`config.mk`:
```
export PLATFORM = ihp-sg13g2
export DESIGN_NAME = lstm_neuron_mac
export DESIGN_NICKNAME = d
export VERILOG_FILES = /design/src/rtl/lstm_neuron_mac.sv
export SDC_FILE = /design/constraint.sdc
export NUM_CORES = 1
export LEC_CHECK = 0
export BUFFER_PORTS_ARGS = -buffer_cell sg13g2_buf_4
export CAP_MARGIN = 25
export CORE_AREA = 22 22 169 172
export CTS_BUF_LIST = sg13g2_buf_2 sg13g2_buf_4 sg13g2_buf_8
export CTS_CLUSTER_SIZE = 7
export DETAILED_ROUTE_END_ITERATION = 10
export DIE_AREA = 0 0 191 194
export PLACE_DENSITY = 0.83
export RECOVER_POWER = 25
export SLEW_MARGIN = 15
export SYNTH_ARGS = -nofsm -noshare
export SYNTH_HDL_FRONTEND = slang
export SYNTH_SLANG_ARGS = --single-unit
export TNS_END_PERCENT = 100
```
`constraint.sdc`:
```
create_clock -name clk -period 9.8 [get_ports clk]
set_input_delay 0.49 -clock clk [delete_from_list [all_inputs] [get_ports clk]]
set_output_delay 0.49 -clock clk [all_outputs]
set_load 0.1 [all_outputs]
```
`src/rtl/lstm_neuron_mac.sv`:
```
// Serial MAC for one LSTM neuron pre-activation: z = bias + sum(x*w), rescaled
// from Q.8 to Q3.4 and saturated, then held under a valid/ready handshake.
module lstm_neuron_mac #(
  parameter int N_INPUTS = 4,
  parameter int ACC_W    = 20
) (
  input  logic       clk,
  input  logic       rst,
  input  logic       in__valid,
  output logic       in__ready,
  input  logic [7:0] x__value,
  input  logic [7:0] w__value,
  input  logic [7:0] bias__value,
  output logic       z__valid,
  input  logic       z__ready,
  output logic [7:0] z__value,
  output logic       z__ovf
);

  localparam int CNT_W = (N_INPUTS > 1) ? $clog2(N_INPUTS) : 1;
  localparam logic [CNT_W-1:0] LAST_IDX = CNT_W'(N_INPUTS - 1);
  localparam logic signed [ACC_W-1:0] SAT_HI = ACC_W'(127);
  localparam logic signed [ACC_W-1:0] SAT_LO = -ACC_W'(128);

  typedef enum logic {ST_ACC, ST_OUT} state_e;

  state_e                   state_q, state_d;
  logic [CNT_W-1:0]         cnt_q, cnt_d;
  logic signed [ACC_W-1:0]  acc_q, acc_d;
  logic [7:0]               z_value_q, z_value_d;
  logic                     z_ovf_q, z_ovf_d;

  logic signed [15:0]       x_ext, w_ext, prod;
  logic signed [ACC_W-1:0]  prod_ext, bias_ext, base, sum, scaled;
  logic                     in_hs;

  assign in__ready = (state_q == ST_ACC) && !rst;
  assign z__valid  = (state_q == ST_OUT);
  assign z__value  = z_value_q;
  assign z__ovf    = z_ovf_q;
  assign in_hs     = in__valid && in__ready;

  // Both operands widened to 16 bits so the product is exact Q6.8.
  assign x_ext    = {{8{x__value[7]}}, x__value};
  assign w_ext    = {{8{w__value[7]}}, w__value};
  assign prod     = x_ext * w_ext;
  assign prod_ext = {{(ACC_W-16){prod[15]}}, prod};
  assign bias_ext = {{(ACC_W-12){bias__value[7]}}, bias__value, 4'b0000};

  // Element 0 restarts the sum from the bias, dropping any stale accumulator.
  assign base   = (cnt_q == '0) ? bias_ext : acc_q;
  assign sum    = base + prod_ext;
  assign scaled = sum >>> 4;

  always_comb begin
    // NOTE: every next-state value gets a default first so no path infers a latch.
    state_d   = state_q;
    cnt_d     = cnt_q;
    acc_d     = acc_q;
    z_value_d = z_value_q;
    z_ovf_d   = z_ovf_q;
    unique case (state_q)
      ST_ACC: begin
        if (in_hs) begin
          acc_d = sum;
          if (cnt_q == LAST_IDX) begin
            cnt_d   = '0;
            state_d = ST_OUT;
            if (scaled > SAT_HI) begin
              z_value_d = 8'h7F;
              z_ovf_d   = 1'b1;
            end else if (scaled < SAT_LO) begin
              z_value_d = 8'h80;
              z_ovf_d   = 1'b1;
            end else begin
              z_value_d = scaled[7:0];
              z_ovf_d   = 1'b0;
            end
          end else begin
            cnt_d = cnt_q + 1'b1;
          end
        end
      end
      ST_OUT: begin
        if (z__ready) state_d = ST_ACC;
      end
      default: state_d = ST_ACC;
    endcase
  end

  always_ff @(posedge clk) begin
    // NOTE: sequential state uses non-blocking assignments only.
    if (rst) begin
      state_q   <= ST_ACC;
      cnt_q     <= '0;
      acc_q     <= '0;
      z_value_q <= 8'h00;
      z_ovf_q   <= 1'b0;
    end else begin
      state_q   <= state_d;
      cnt_q     <= cnt_d;
      acc_q     <= acc_d;
      z_value_q <= z_value_d;
      z_ovf_q   <= z_ovf_d;
    end
  end

endmodule

```
==> out/metrics.cfg, run 1 <==
[run_status]
status=completed

[pwr]
pwr_density_cell_nw_per_um2=94.1
vdd_ir_drop_max_v=0.0157
p_leak_nw=612

[synthesis]
synth.yosys.seq_area_share_pct=12.6
synth_area_sq_um=12500
ys_seq_elements=32
syn-instance-count=1077
yosys_warnings=1
synth.avg_cell_area_sq_um=11.6
synth.distinct_cells=39

[cells_and_area]
drive_gt1_share_pct=4.66
final_cell_mix=144 x nand2_1, 134 x o21ai_1, 114 x xnor2_1
antenna_cells=0
nFillCells=1273
area_delta_synth_final_pct=1.70
layout_commonest_cell=nand2_1
final_nets=1147

[worst_setup_path]
cp_cell_sequence=nor2_2, buf_1, mux2_1, xor2_1, xnor2_1, o21ai_1, a21oi_1, a221oi_1, xnor2_1, mux2_1, nor2_1, or4_1, a22oi_1, nor2_1, a22oi_1, or3_1, and4_1, a221oi_1, nand3b_1, a21oi_1
crit_family=compound AO/OA/AOI/OAI gates
reg2regPathDepth=20
start_kind=register
cp_max_fo=8
critical_path_class=register to register
crit_arrival_ps=4320
path_buf_inv=1
crit_path_top_delay_cell=xnor2_1
path_depth=20
end_kind=register
slowest_delay_ps=420
cp.required_ps=9830

[min_path]
min_path_cells=2
hold_path.class=register to register

[timing]
slew_violations=0
drv_fanout=0
rsz0062_at_grt=no
skew_ps=1.13
setup_viol=0
worst_slew_pin_slew_ps=436
post-route-period-util_pct=43.7
setup_ws_ps=5520
relSlewSlack_pct=82.6
layout_min_cycle_time_ps=4280
hold_violations=0
max_clock_freq_mhz=233
fin_tns_setup_ps=0

[clock_network]
cts_tree=done
cts-root-buf=buf_8
cts_buffer_depth=2
cts_hold_buf=0
cts_setup_buffers=0
clkTransAtPathRegs_ps=20
cts.sinks=32
cts_resized=0
clk_latency_ps=160
cts-buffers-inserted=9
htreeDepth=3

[die]
tap_cells=0
start_util_pct=57.6
die_area_sq_um=37100
core_sq_um=21700
die_y_microns=194
io_pins=39
dieWidth_microns=191
fp-row-count=39

[flow_run]
cap_violations=0

[global_routing]
grt_pass1_wl_microns=38900
grt_max_degree=9
grt_usage_pct=8.58
antenna_found_initial=0
grt_pass1_vias=6731
grt_overflow=0

[route]
wire_per_inst_microns=21.2
drtIter0Drc=449
avgViaCountPerCell=6.38
vias=7124
antenna_left=0
finalWirelength_microns=23700
first_pass_iters=5
drc=0

[placed_design]
hpwl_microns=19600
dp_slack_ps=5460
place.gp.congestion=0.522
portBuffers=38

==> power breakdown <==
group / total (mW) / switching (mW) / internal, mW
clock: 0.102 / 0.0345 / 0.0671
combinational: 0.867 / 0.515 / 0.352
sequential: 0.224 / 0.0107 / 0.213
==> layer usage <==
layer / global-route usage, % / routed length (microns) / up-vias
Metal4: 0.544 / 1430 / 0
Metal1: - / - / 3741
Metal5: 0 / 0 / -
Metal2: 23.4 / 12900 / 3156
Metal3: 11.9 / 9340 / 227
==> cell families (layout without fill, tap and decap cells) <==
family | Yosys count | count (layout) | synth area share (%)
AOI/OAI and AO/OA | 280 | 280 | 22.4
xor gates and xnor gates | 165 | 165 | 19.2
buffers and inverters | 128 | 137 | 10.4
DFF | 32 | 32 | 12.6
muxes | 26 | 26 | 3.83
other | 1 | 32 | 0.0582
and+or+nand+nor | 445 | 445 | 31.5
==> worst min-delay path, delay by kind of cell, from the launching register on <==
family           cells  cell delay [ps]
AO/OA/AOI/OAI        1               40
flip-flops           1              170
AND/OR/NAND/NOR      1               40
==> area by class of cell <==
| cell class | count | area (sq um) | share of cell area (%) |
|---|---|---|---|
| clock buffers | 9 | 212 | 1.67 |
| inverters | 31 | 171 | 1.34 |
| multi-input cells | 916 | 9590 | 75.6 |
| flip-flops and latches | 32 | 1570 | 12.4 |
| tie cells | 32 | 232 | 1.83 |
| repair buffers | 97 | 907 | 7.15 |
==> synthesized netlist by cell type (all sizes together) <==
master	count	share of area, %
and4	6	0.70
a221oi	19	2.2
dfrbpq	32	13
mux2	26	3.8
buf	97	9.1
nand4	19	1.7
o21ai	134	9.7
nand3b	15	1.5
nand2	145	8.5
nor2	66	3.9
a21oi	80	6.0
inv	31	1.4
a21o	23	2.4
a22oi	24	2.1
nand3	37	2.7
xor2	51	5.9
and3	7	0.71
xnor2	114	13
or3	7	0.71
nand2b	30	2.2
or4	10	1.2
tiehi	1	0.058
or2	22	1.6
nor4	9	0.87
nor2b	13	0.97
nor3	17	1.2
and2	42	3.1
==> state kept, by name, indices dropped and copies added, names as in the netlist <==
signal,flops
z__valid,1
z__ovf,1
cnt_q,2
acc_q,20
z__value,8
==> per-stage QoR <==
step                total power, mW  util [%]  hold WS (ps)  std cells  area (sq um)
floorplan                     0.973         -           266       1108         12700
global placement               1.06      57.9           280       1108         12500
detailed placement             1.08      57.9           281       1108         12500
CTS                            1.19      58.9           288       1117         12800
global route                   1.29      58.6           298       1117         12700
finish                         1.19      58.6           288       1117         12700
==> path summary, 6_finish.rpt <==
kind                                    to  slack, ps                  start
setup / recovery  z__value[2]$_SDFFE_PP0P_       5520  cnt_q[0]$_SDFFE_PP0P_
hold / removal       acc_q[2]$_SDFFE_PP0P_        290  acc_q[2]$_SDFFE_PP0P_
setup reg to reg  z__value[2]$_SDFFE_PP0P_       5520  cnt_q[0]$_SDFFE_PP0P_
hold reg to reg      acc_q[2]$_SDFFE_PP0P_        290  acc_q[2]$_SDFFE_PP0P_
No activity file was read; power rests on OpenSTA's default activity.
==> run 2, diff against run 1 <==
clock period = 4.28 ns   (was 9.8 ns; I/O delays follow)
==> out/metrics.cfg, run 2 (synthesized netlist as in run 1, its figures left out) <==
[run_status]
status=completed

[die]
start_util_pct=57.6  ; unchanged
dieWidth_microns=191  ; unchanged
die_area_sq_um=37100  ; unchanged
die_y_microns=194  ; unchanged
io_pins=39  ; unchanged
core_sq_um=21700  ; unchanged
tap_cells=0  ; unchanged
fp-row-count=39  ; unchanged

[worst_setup_path]
start_kind=register
crit_path_top_delay_cell=xnor2_1
path_buf_inv=4  ; +3
cpMostUsedCell=mux2_1
crit_arrival_ps=3990  ; -330 ps
critical_path_class=register to register
cp_max_fo=8  ; unchanged
end_kind=register
cp.required_ps=4330  ; -5500 ps
cp_cell_sequence=nor2_2, buf_2, mux2_1, xor2_1, xnor2_1, o21ai_1, a21oi_1, a221oi_1, xnor2_1, buf_1, mux2_1, nand3b_1, nand3_1, a22oi_1, nor2_1, a22oi_1, nand3b_1, and4_1, mux2_1, nand3_1, buf_4, buf_1, a21oi_2
slowest_delay_ps=290  ; -130 ps
crit_family=simple AND/OR/NAND/NOR gates

[route]
first_pass_iters=4  ; -1
metal4_length_microns=1220  ; -15%
antenna_left=0  ; unchanged
vias=7193  ; +0.97%
avgViaCountPerCell=6.39  ; +0.25%
drc=0  ; unchanged
finalWirelength_microns=24000  ; +1.2%
wire_per_inst_microns=21.3  ; +0.52%
drtIter0Drc=461  ; +2.7%
drt-metal2-wl_microns=13400  ; +3.4%
metal3WireLength_microns=9390  ; +0.60%

[clock_network]
cts-root-buf=buf_8
cts_tree=done
cts_resized=0  ; unchanged
cts_setup_buffers=0  ; unchanged
cts_buffer_depth=2  ; unchanged
cts-buffers-inserted=9  ; unchanged
cts_hold_buf=0  ; unchanged
htreeDepth=3  ; unchanged
cts.sinks=32  ; unchanged
clkTransAtPathRegs_ps=30  ; about the same
clk_latency_ps=170  ; about the same

[global_routing]
grt_max_degree=9  ; unchanged
grt_pass1_vias=6683  ; -0.71%
grt_usage_pct=8.69  ; +0.11 points
antenna_found_initial=0  ; unchanged
grt_pass1_wl_microns=39500  ; +1.5%
grt_overflow=0  ; unchanged

[pwr]
p_seq_share_pct=18.4  ; -0.3 points
p_int_mw=1.46  ; +130%
power.switching_mw=1.31  ; +130%
netSwitchingFraction_pct=47.3  ; +0.34 points
power_frac_clock_pct=8.5  ; about the same
vdd_ir_drop_max_v=0.00512  ; -67%
p_leak_nw=606  ; -0.99%
combPwrFrac_pct=73.1  ; +0.4 points
p_total_mw=2.77  ; +130%
pwr_density_cell_nw_per_um2=217  ; +130%

[placed_design]
numPlacedInstances=1112  ; +0.36%
portBuffers=38  ; unchanged
hpwl_microns=19900  ; +1.4%
place.gp.congestion=0.511  ; -2.1%

[timing]
hold_violations=0  ; unchanged
rsz0062_at_grt=no
drv_fanout=0  ; unchanged
skew_ps=3.23  ; +2.09 ps
slew_violations=0  ; unchanged
setup_viol=0  ; unchanged
post-route-period-util_pct=92.1  ; +48 points
max_clock_freq_mhz=254  ; +8.7%
whs_ps=227  ; -61.7 ps
relSlewSlack_pct=82.6  ; about the same
fin_tns_setup_ps=0  ; unchanged
worst_slew_pin_slew_ps=437  ; +0.674 ps
layout_min_cycle_time_ps=3940  ; -341 ps

[cells_and_area]
fin_cells=1125  ; +0.72%
final_nets=1155  ; +0.70%
area_delta_synth_final_pct=2.31
nFillCells=1261  ; -0.94%
drive_gt1_share_pct=4.98  ; +0.32 points
largest_reg_flops=20  ; unchanged
antenna_cells=0  ; unchanged
top_register=acc_q
layout_commonest_cell=nand2_1
final_cell_mix=144 x nand2_1, 134 x o21ai_1, 114 x xnor2_1

[flow_run]
cap_violations=0  ; unchanged

[min_path]
hold_path.class=primary input to register

-- run 2: cell types whose count changed in the layout (fill, tap and decap cells not counted) --
cell,before,now
buf_1,69,73
buf_4,28,30
buf_2,0,2
-- run 2: power by group through the flow --
stage	sequential (mW)	clock, mW	combinational, mW
3_3_place_gp	0.510	0	1.95
3_5_place_dp	0.512	0	1.99
6_report	0.510	0.234	2.03
5_1_grt	0.513	0.248	2.25
4_1_cts	0.509	0.235	2.01
2_1_floorplan	0.505	0	1.72
-- run 2: path summary, 6_finish.rpt --
path | from | to | slack, ps | depth (start not counted)
worst max-delay path | cnt_q[0]$_SDFFE_PP0P_ | z__ovf$_SDFFE_PP0P_ | 340 | 23
worst min-delay path | rst | z__valid$_SDFF_PP0_ | 230 | 2
worst max register to register | cnt_q[0]$_SDFFE_PP0P_ | z__ovf$_SDFFE_PP0P_ | 340 | 23
worst min register to register | acc_q[2]$_SDFFE_PP0P_ | acc_q[2]$_SDFFE_PP0P_ | 290 | 2
-- run 2: cell type report --
| cell class | count | area [sq um] | area share (%) |
|---|---|---|---|
| Timing Repair Buffer | 105 | 983 | 7.71 |
| Sequential cell | 32 | 1570 | 12.3 |
| Multi-Input combinational cell | 916 | 9590 | 75.2 |
| Inverter | 31 | 171 | 1.34 |
| Clock buffer | 9 | 212 | 1.66 |
| Tie cell | 32 | 232 | 1.82 |
-- run 2: metrics by stage --
step	utilization (%)	cell area (sq um)	setup WS, ps
6_report	58.9	12800	337
5_1_grt	58.9	12800	90.0
4_1_cts	59.1	12800	276
3_5_place_dp	58.1	12600	309
3_3_place_gp	58.1	12600	421
2_1_floorplan	-	12700	980
-- run 2: routing by layer --
layer	vias up	part of all wire (%)	GRT usage [%]
Metal1	3755	-	-
Metal2	3202	56	24.2
Metal3	233	39	12.1
Metal4	3	5.1	0
Metal5	-	0.017	0
==> run 3, diff against run 2 <==
RECOVER_POWER = default   (was 25)
==> out/metrics.cfg, run 3 (synthesized netlist as in run 1, its figures left out) <==
[clock_network]
htreeDepth=3  ; unchanged
clkTransAtPathRegs_ps=30  ; about the same
cts_buffer_depth=2  ; unchanged
clk_latency_ps=170  ; about the same
cts_tree=done
cts-root-buf=buf_8
cts.sinks=32  ; unchanged
cts-buffers-inserted=9  ; unchanged

[min_path]
min-delay-start=rst
min_path_cells=2  ; unchanged
hold_path.class=primary input to register
worstHoldEndpoint=z__valid$_SDFF_PP0_

[cells_and_area]
final_core_util_pct=59.3  ; +0.34 points
layout_commonest_cell=nand2_1
drive_gt1_share_pct=5.87  ; +0.89 points
fin_area_sq_um=12800  ; +0.57%
area_delta_synth_final_pct=2.90
top_register=acc_q
antenna_cells=0  ; unchanged
final_cell_mix=144 x nand2_1, 134 x o21ai_1, 114 x xnor2_1
nFillCells=1259  ; -0.16%
fin_cells=1125  ; unchanged
largest_reg_flops=20  ; unchanged
final_nets=1155  ; unchanged

[timing]
setup_viol=0  ; unchanged
fin_tns_setup_ps=0  ; unchanged
worst_slew_pin_slew_ps=356  ; -81.4 ps
whs_ps=227  ; +0.0730 ps
relSlewSlack_pct=85.8  ; +3.2 points
max_clock_freq_mhz=254  ; about the same
post-route-period-util_pct=92.1  ; about the same
drv_fanout=0  ; unchanged
layout_min_cycle_time_ps=3940  ; -3.30 ps
skew_ps=3.38  ; +0.155 ps
setup_ws_ps=340  ; +3.30 ps
slew_violations=0  ; unchanged
rsz0062_at_grt=no
hold_violations=0  ; unchanged

[route]
drtIter0Drc=425  ; -7.8%
wire_per_inst_microns=21.3  ; about the same
drc=0  ; unchanged
vias=7226  ; +0.46%
avgViaCountPerCell=6.42  ; +0.46%
first_pass_iters=5  ; +1
finalWirelength_microns=24000  ; about the same
antenna_left=0  ; unchanged

[pwr]
vdd_ir_drop_max_v=0.00513  ; about the same
p_int_mw=1.46  ; about the same
p_seq_share_pct=18.4  ; about the same
netSwitchingFraction_pct=47.4  ; +0.073 points
combPwrFrac_pct=73.2  ; about the same
pwr_density_cell_nw_per_um2=216  ; -0.41%
power_frac_clock_pct=8.4  ; about the same
p_total_mw=2.77  ; +0.16%
p_leak_nw=603  ; -0.47%
power.switching_mw=1.31  ; +0.32%

[worst_setup_path]
start_kind=register
reg2reg_to=z__ovf$_SDFFE_PP0P_
r2r_start=cnt_q[0]$_SDFFE_PP0P_
crit_arrival_ps=3980  ; about the same
cp.required_ps=4320  ; about the same
reg2regPathDepth=23  ; unchanged
end_kind=register
critical_path_class=register to register
cp_max_fo=8  ; unchanged
r2r_slack_ps=340  ; about the same

[placed_design]
dpl_cell_area_sq_um=12600  ; unchanged
hpwl_microns=19900  ; unchanged
place.gp.congestion=0.511  ; unchanged
portBuffers=38  ; unchanged
numPlacedInstances=1112  ; unchanged
dp_slack_ps=309  ; unchanged

[global_routing]
grt_usage_pct=8.69  ; unchanged
grt_pass1_vias=6683  ; unchanged
antenna_found_initial=0  ; unchanged
grt_pass1_wl_microns=39500  ; unchanged
grt_max_degree=9  ; unchanged
grt_overflow=0  ; unchanged

[die]
dieWidth_microns=191  ; unchanged
die_area_sq_um=37100  ; unchanged
tap_cells=0  ; unchanged
core_sq_um=21700  ; unchanged
io_pins=39  ; unchanged
start_util_pct=57.6  ; unchanged
fp-row-count=39  ; unchanged
die_y_microns=194  ; unchanged

[run_status]
status=completed

[flow_run]
cap_violations=0  ; unchanged

-- run 3: cell count changes in the layout (fill, tap and decap cells not counted) --
cell   delta
buf_4    +10
buf_1    -10
-- run 3: area by class of cell --
cell class | instances | area, sq um | area share, %
inverter | 31 | 171 | 1.33
timing repair buffer | 105 | 1060 | 8.23
sequential | 32 | 1570 | 12.2
tie | 32 | 232 | 1.81
multi-input combinational | 916 | 9590 | 74.8
clock buffer | 9 | 212 | 1.65
-- run 3: layer usage --
layer | routed length, microns | global-route usage, % | vias to the layer above
Metal1 | - | - | 3762
Metal5 | 0 | 0 | -
Metal2 | 13400 | 24.2 | 3232
Metal4 | 1180 | 0 | 0
Metal3 | 9450 | 12.1 | 232
-- run 3: worst max-delay path by stage --
stage                           from                       end  slack [ps]  depth (start not counted)
3_5_place_dp   cnt_q[0]$_SDFFE_PP0P_       z__ovf$_SDFFE_PP0P_         310                         20
6_report       cnt_q[0]$_SDFFE_PP0P_       z__ovf$_SDFFE_PP0P_         340                         23
2_1_floorplan  cnt_q[1]$_SDFFE_PP0P_  z__value[1]$_SDFFE_PP0P_         980                         26
4_1_cts        cnt_q[0]$_SDFFE_PP0P_  z__value[5]$_SDFFE_PP0P_         280                         20
5_1_grt        cnt_q[0]$_SDFFE_PP0P_       z__ovf$_SDFFE_PP0P_          90                         22
3_3_place_gp   cnt_q[1]$_SDFFE_PP0P_       z__ovf$_SDFFE_PP0P_         420                         20
-- run 3: power by group through the flow --
stage	Combinational [mW]	Clock, mW	Sequential (mW)
2_1_floorplan	1.72	0	0.505
3_3_place_gp	1.95	0	0.510
3_5_place_dp	1.99	0	0.512
4_1_cts	2.01	0.235	0.509
5_1_grt	2.25	0.248	0.513
6_report	2.03	0.234	0.510
-- run 3: worst max-delay path: stages, from the launching register on --
cell and delay, ps:
dfrbpq_1 240, nor2_2 250, buf_2 190, mux2_1 260, xor2_1 130, xnor2_1 190
o21ai_1 140, a21oi_1 80, a221oi_1 230, xnor2_1 290, buf_1 170, mux2_1 180
nand3b_1 50, nand3_1 110, a22oi_1 140, nor2_1 110, a22oi_1 210, or3_1 150
and4_1 200, mux2_1 190, nand3_1 50, buf_4 120, buf_1 80, a21oi_2 50
-- run 3: what timing repair did --
| item | 4_1_cts | 5_1_grt |
|---|---|---|
| resized for setup | 0 | 0 |
| endpoints found under the setup margin | 0 | 8 |
| hold buffers | 0 | 0 |
| setup buffers | 0 | 4 |
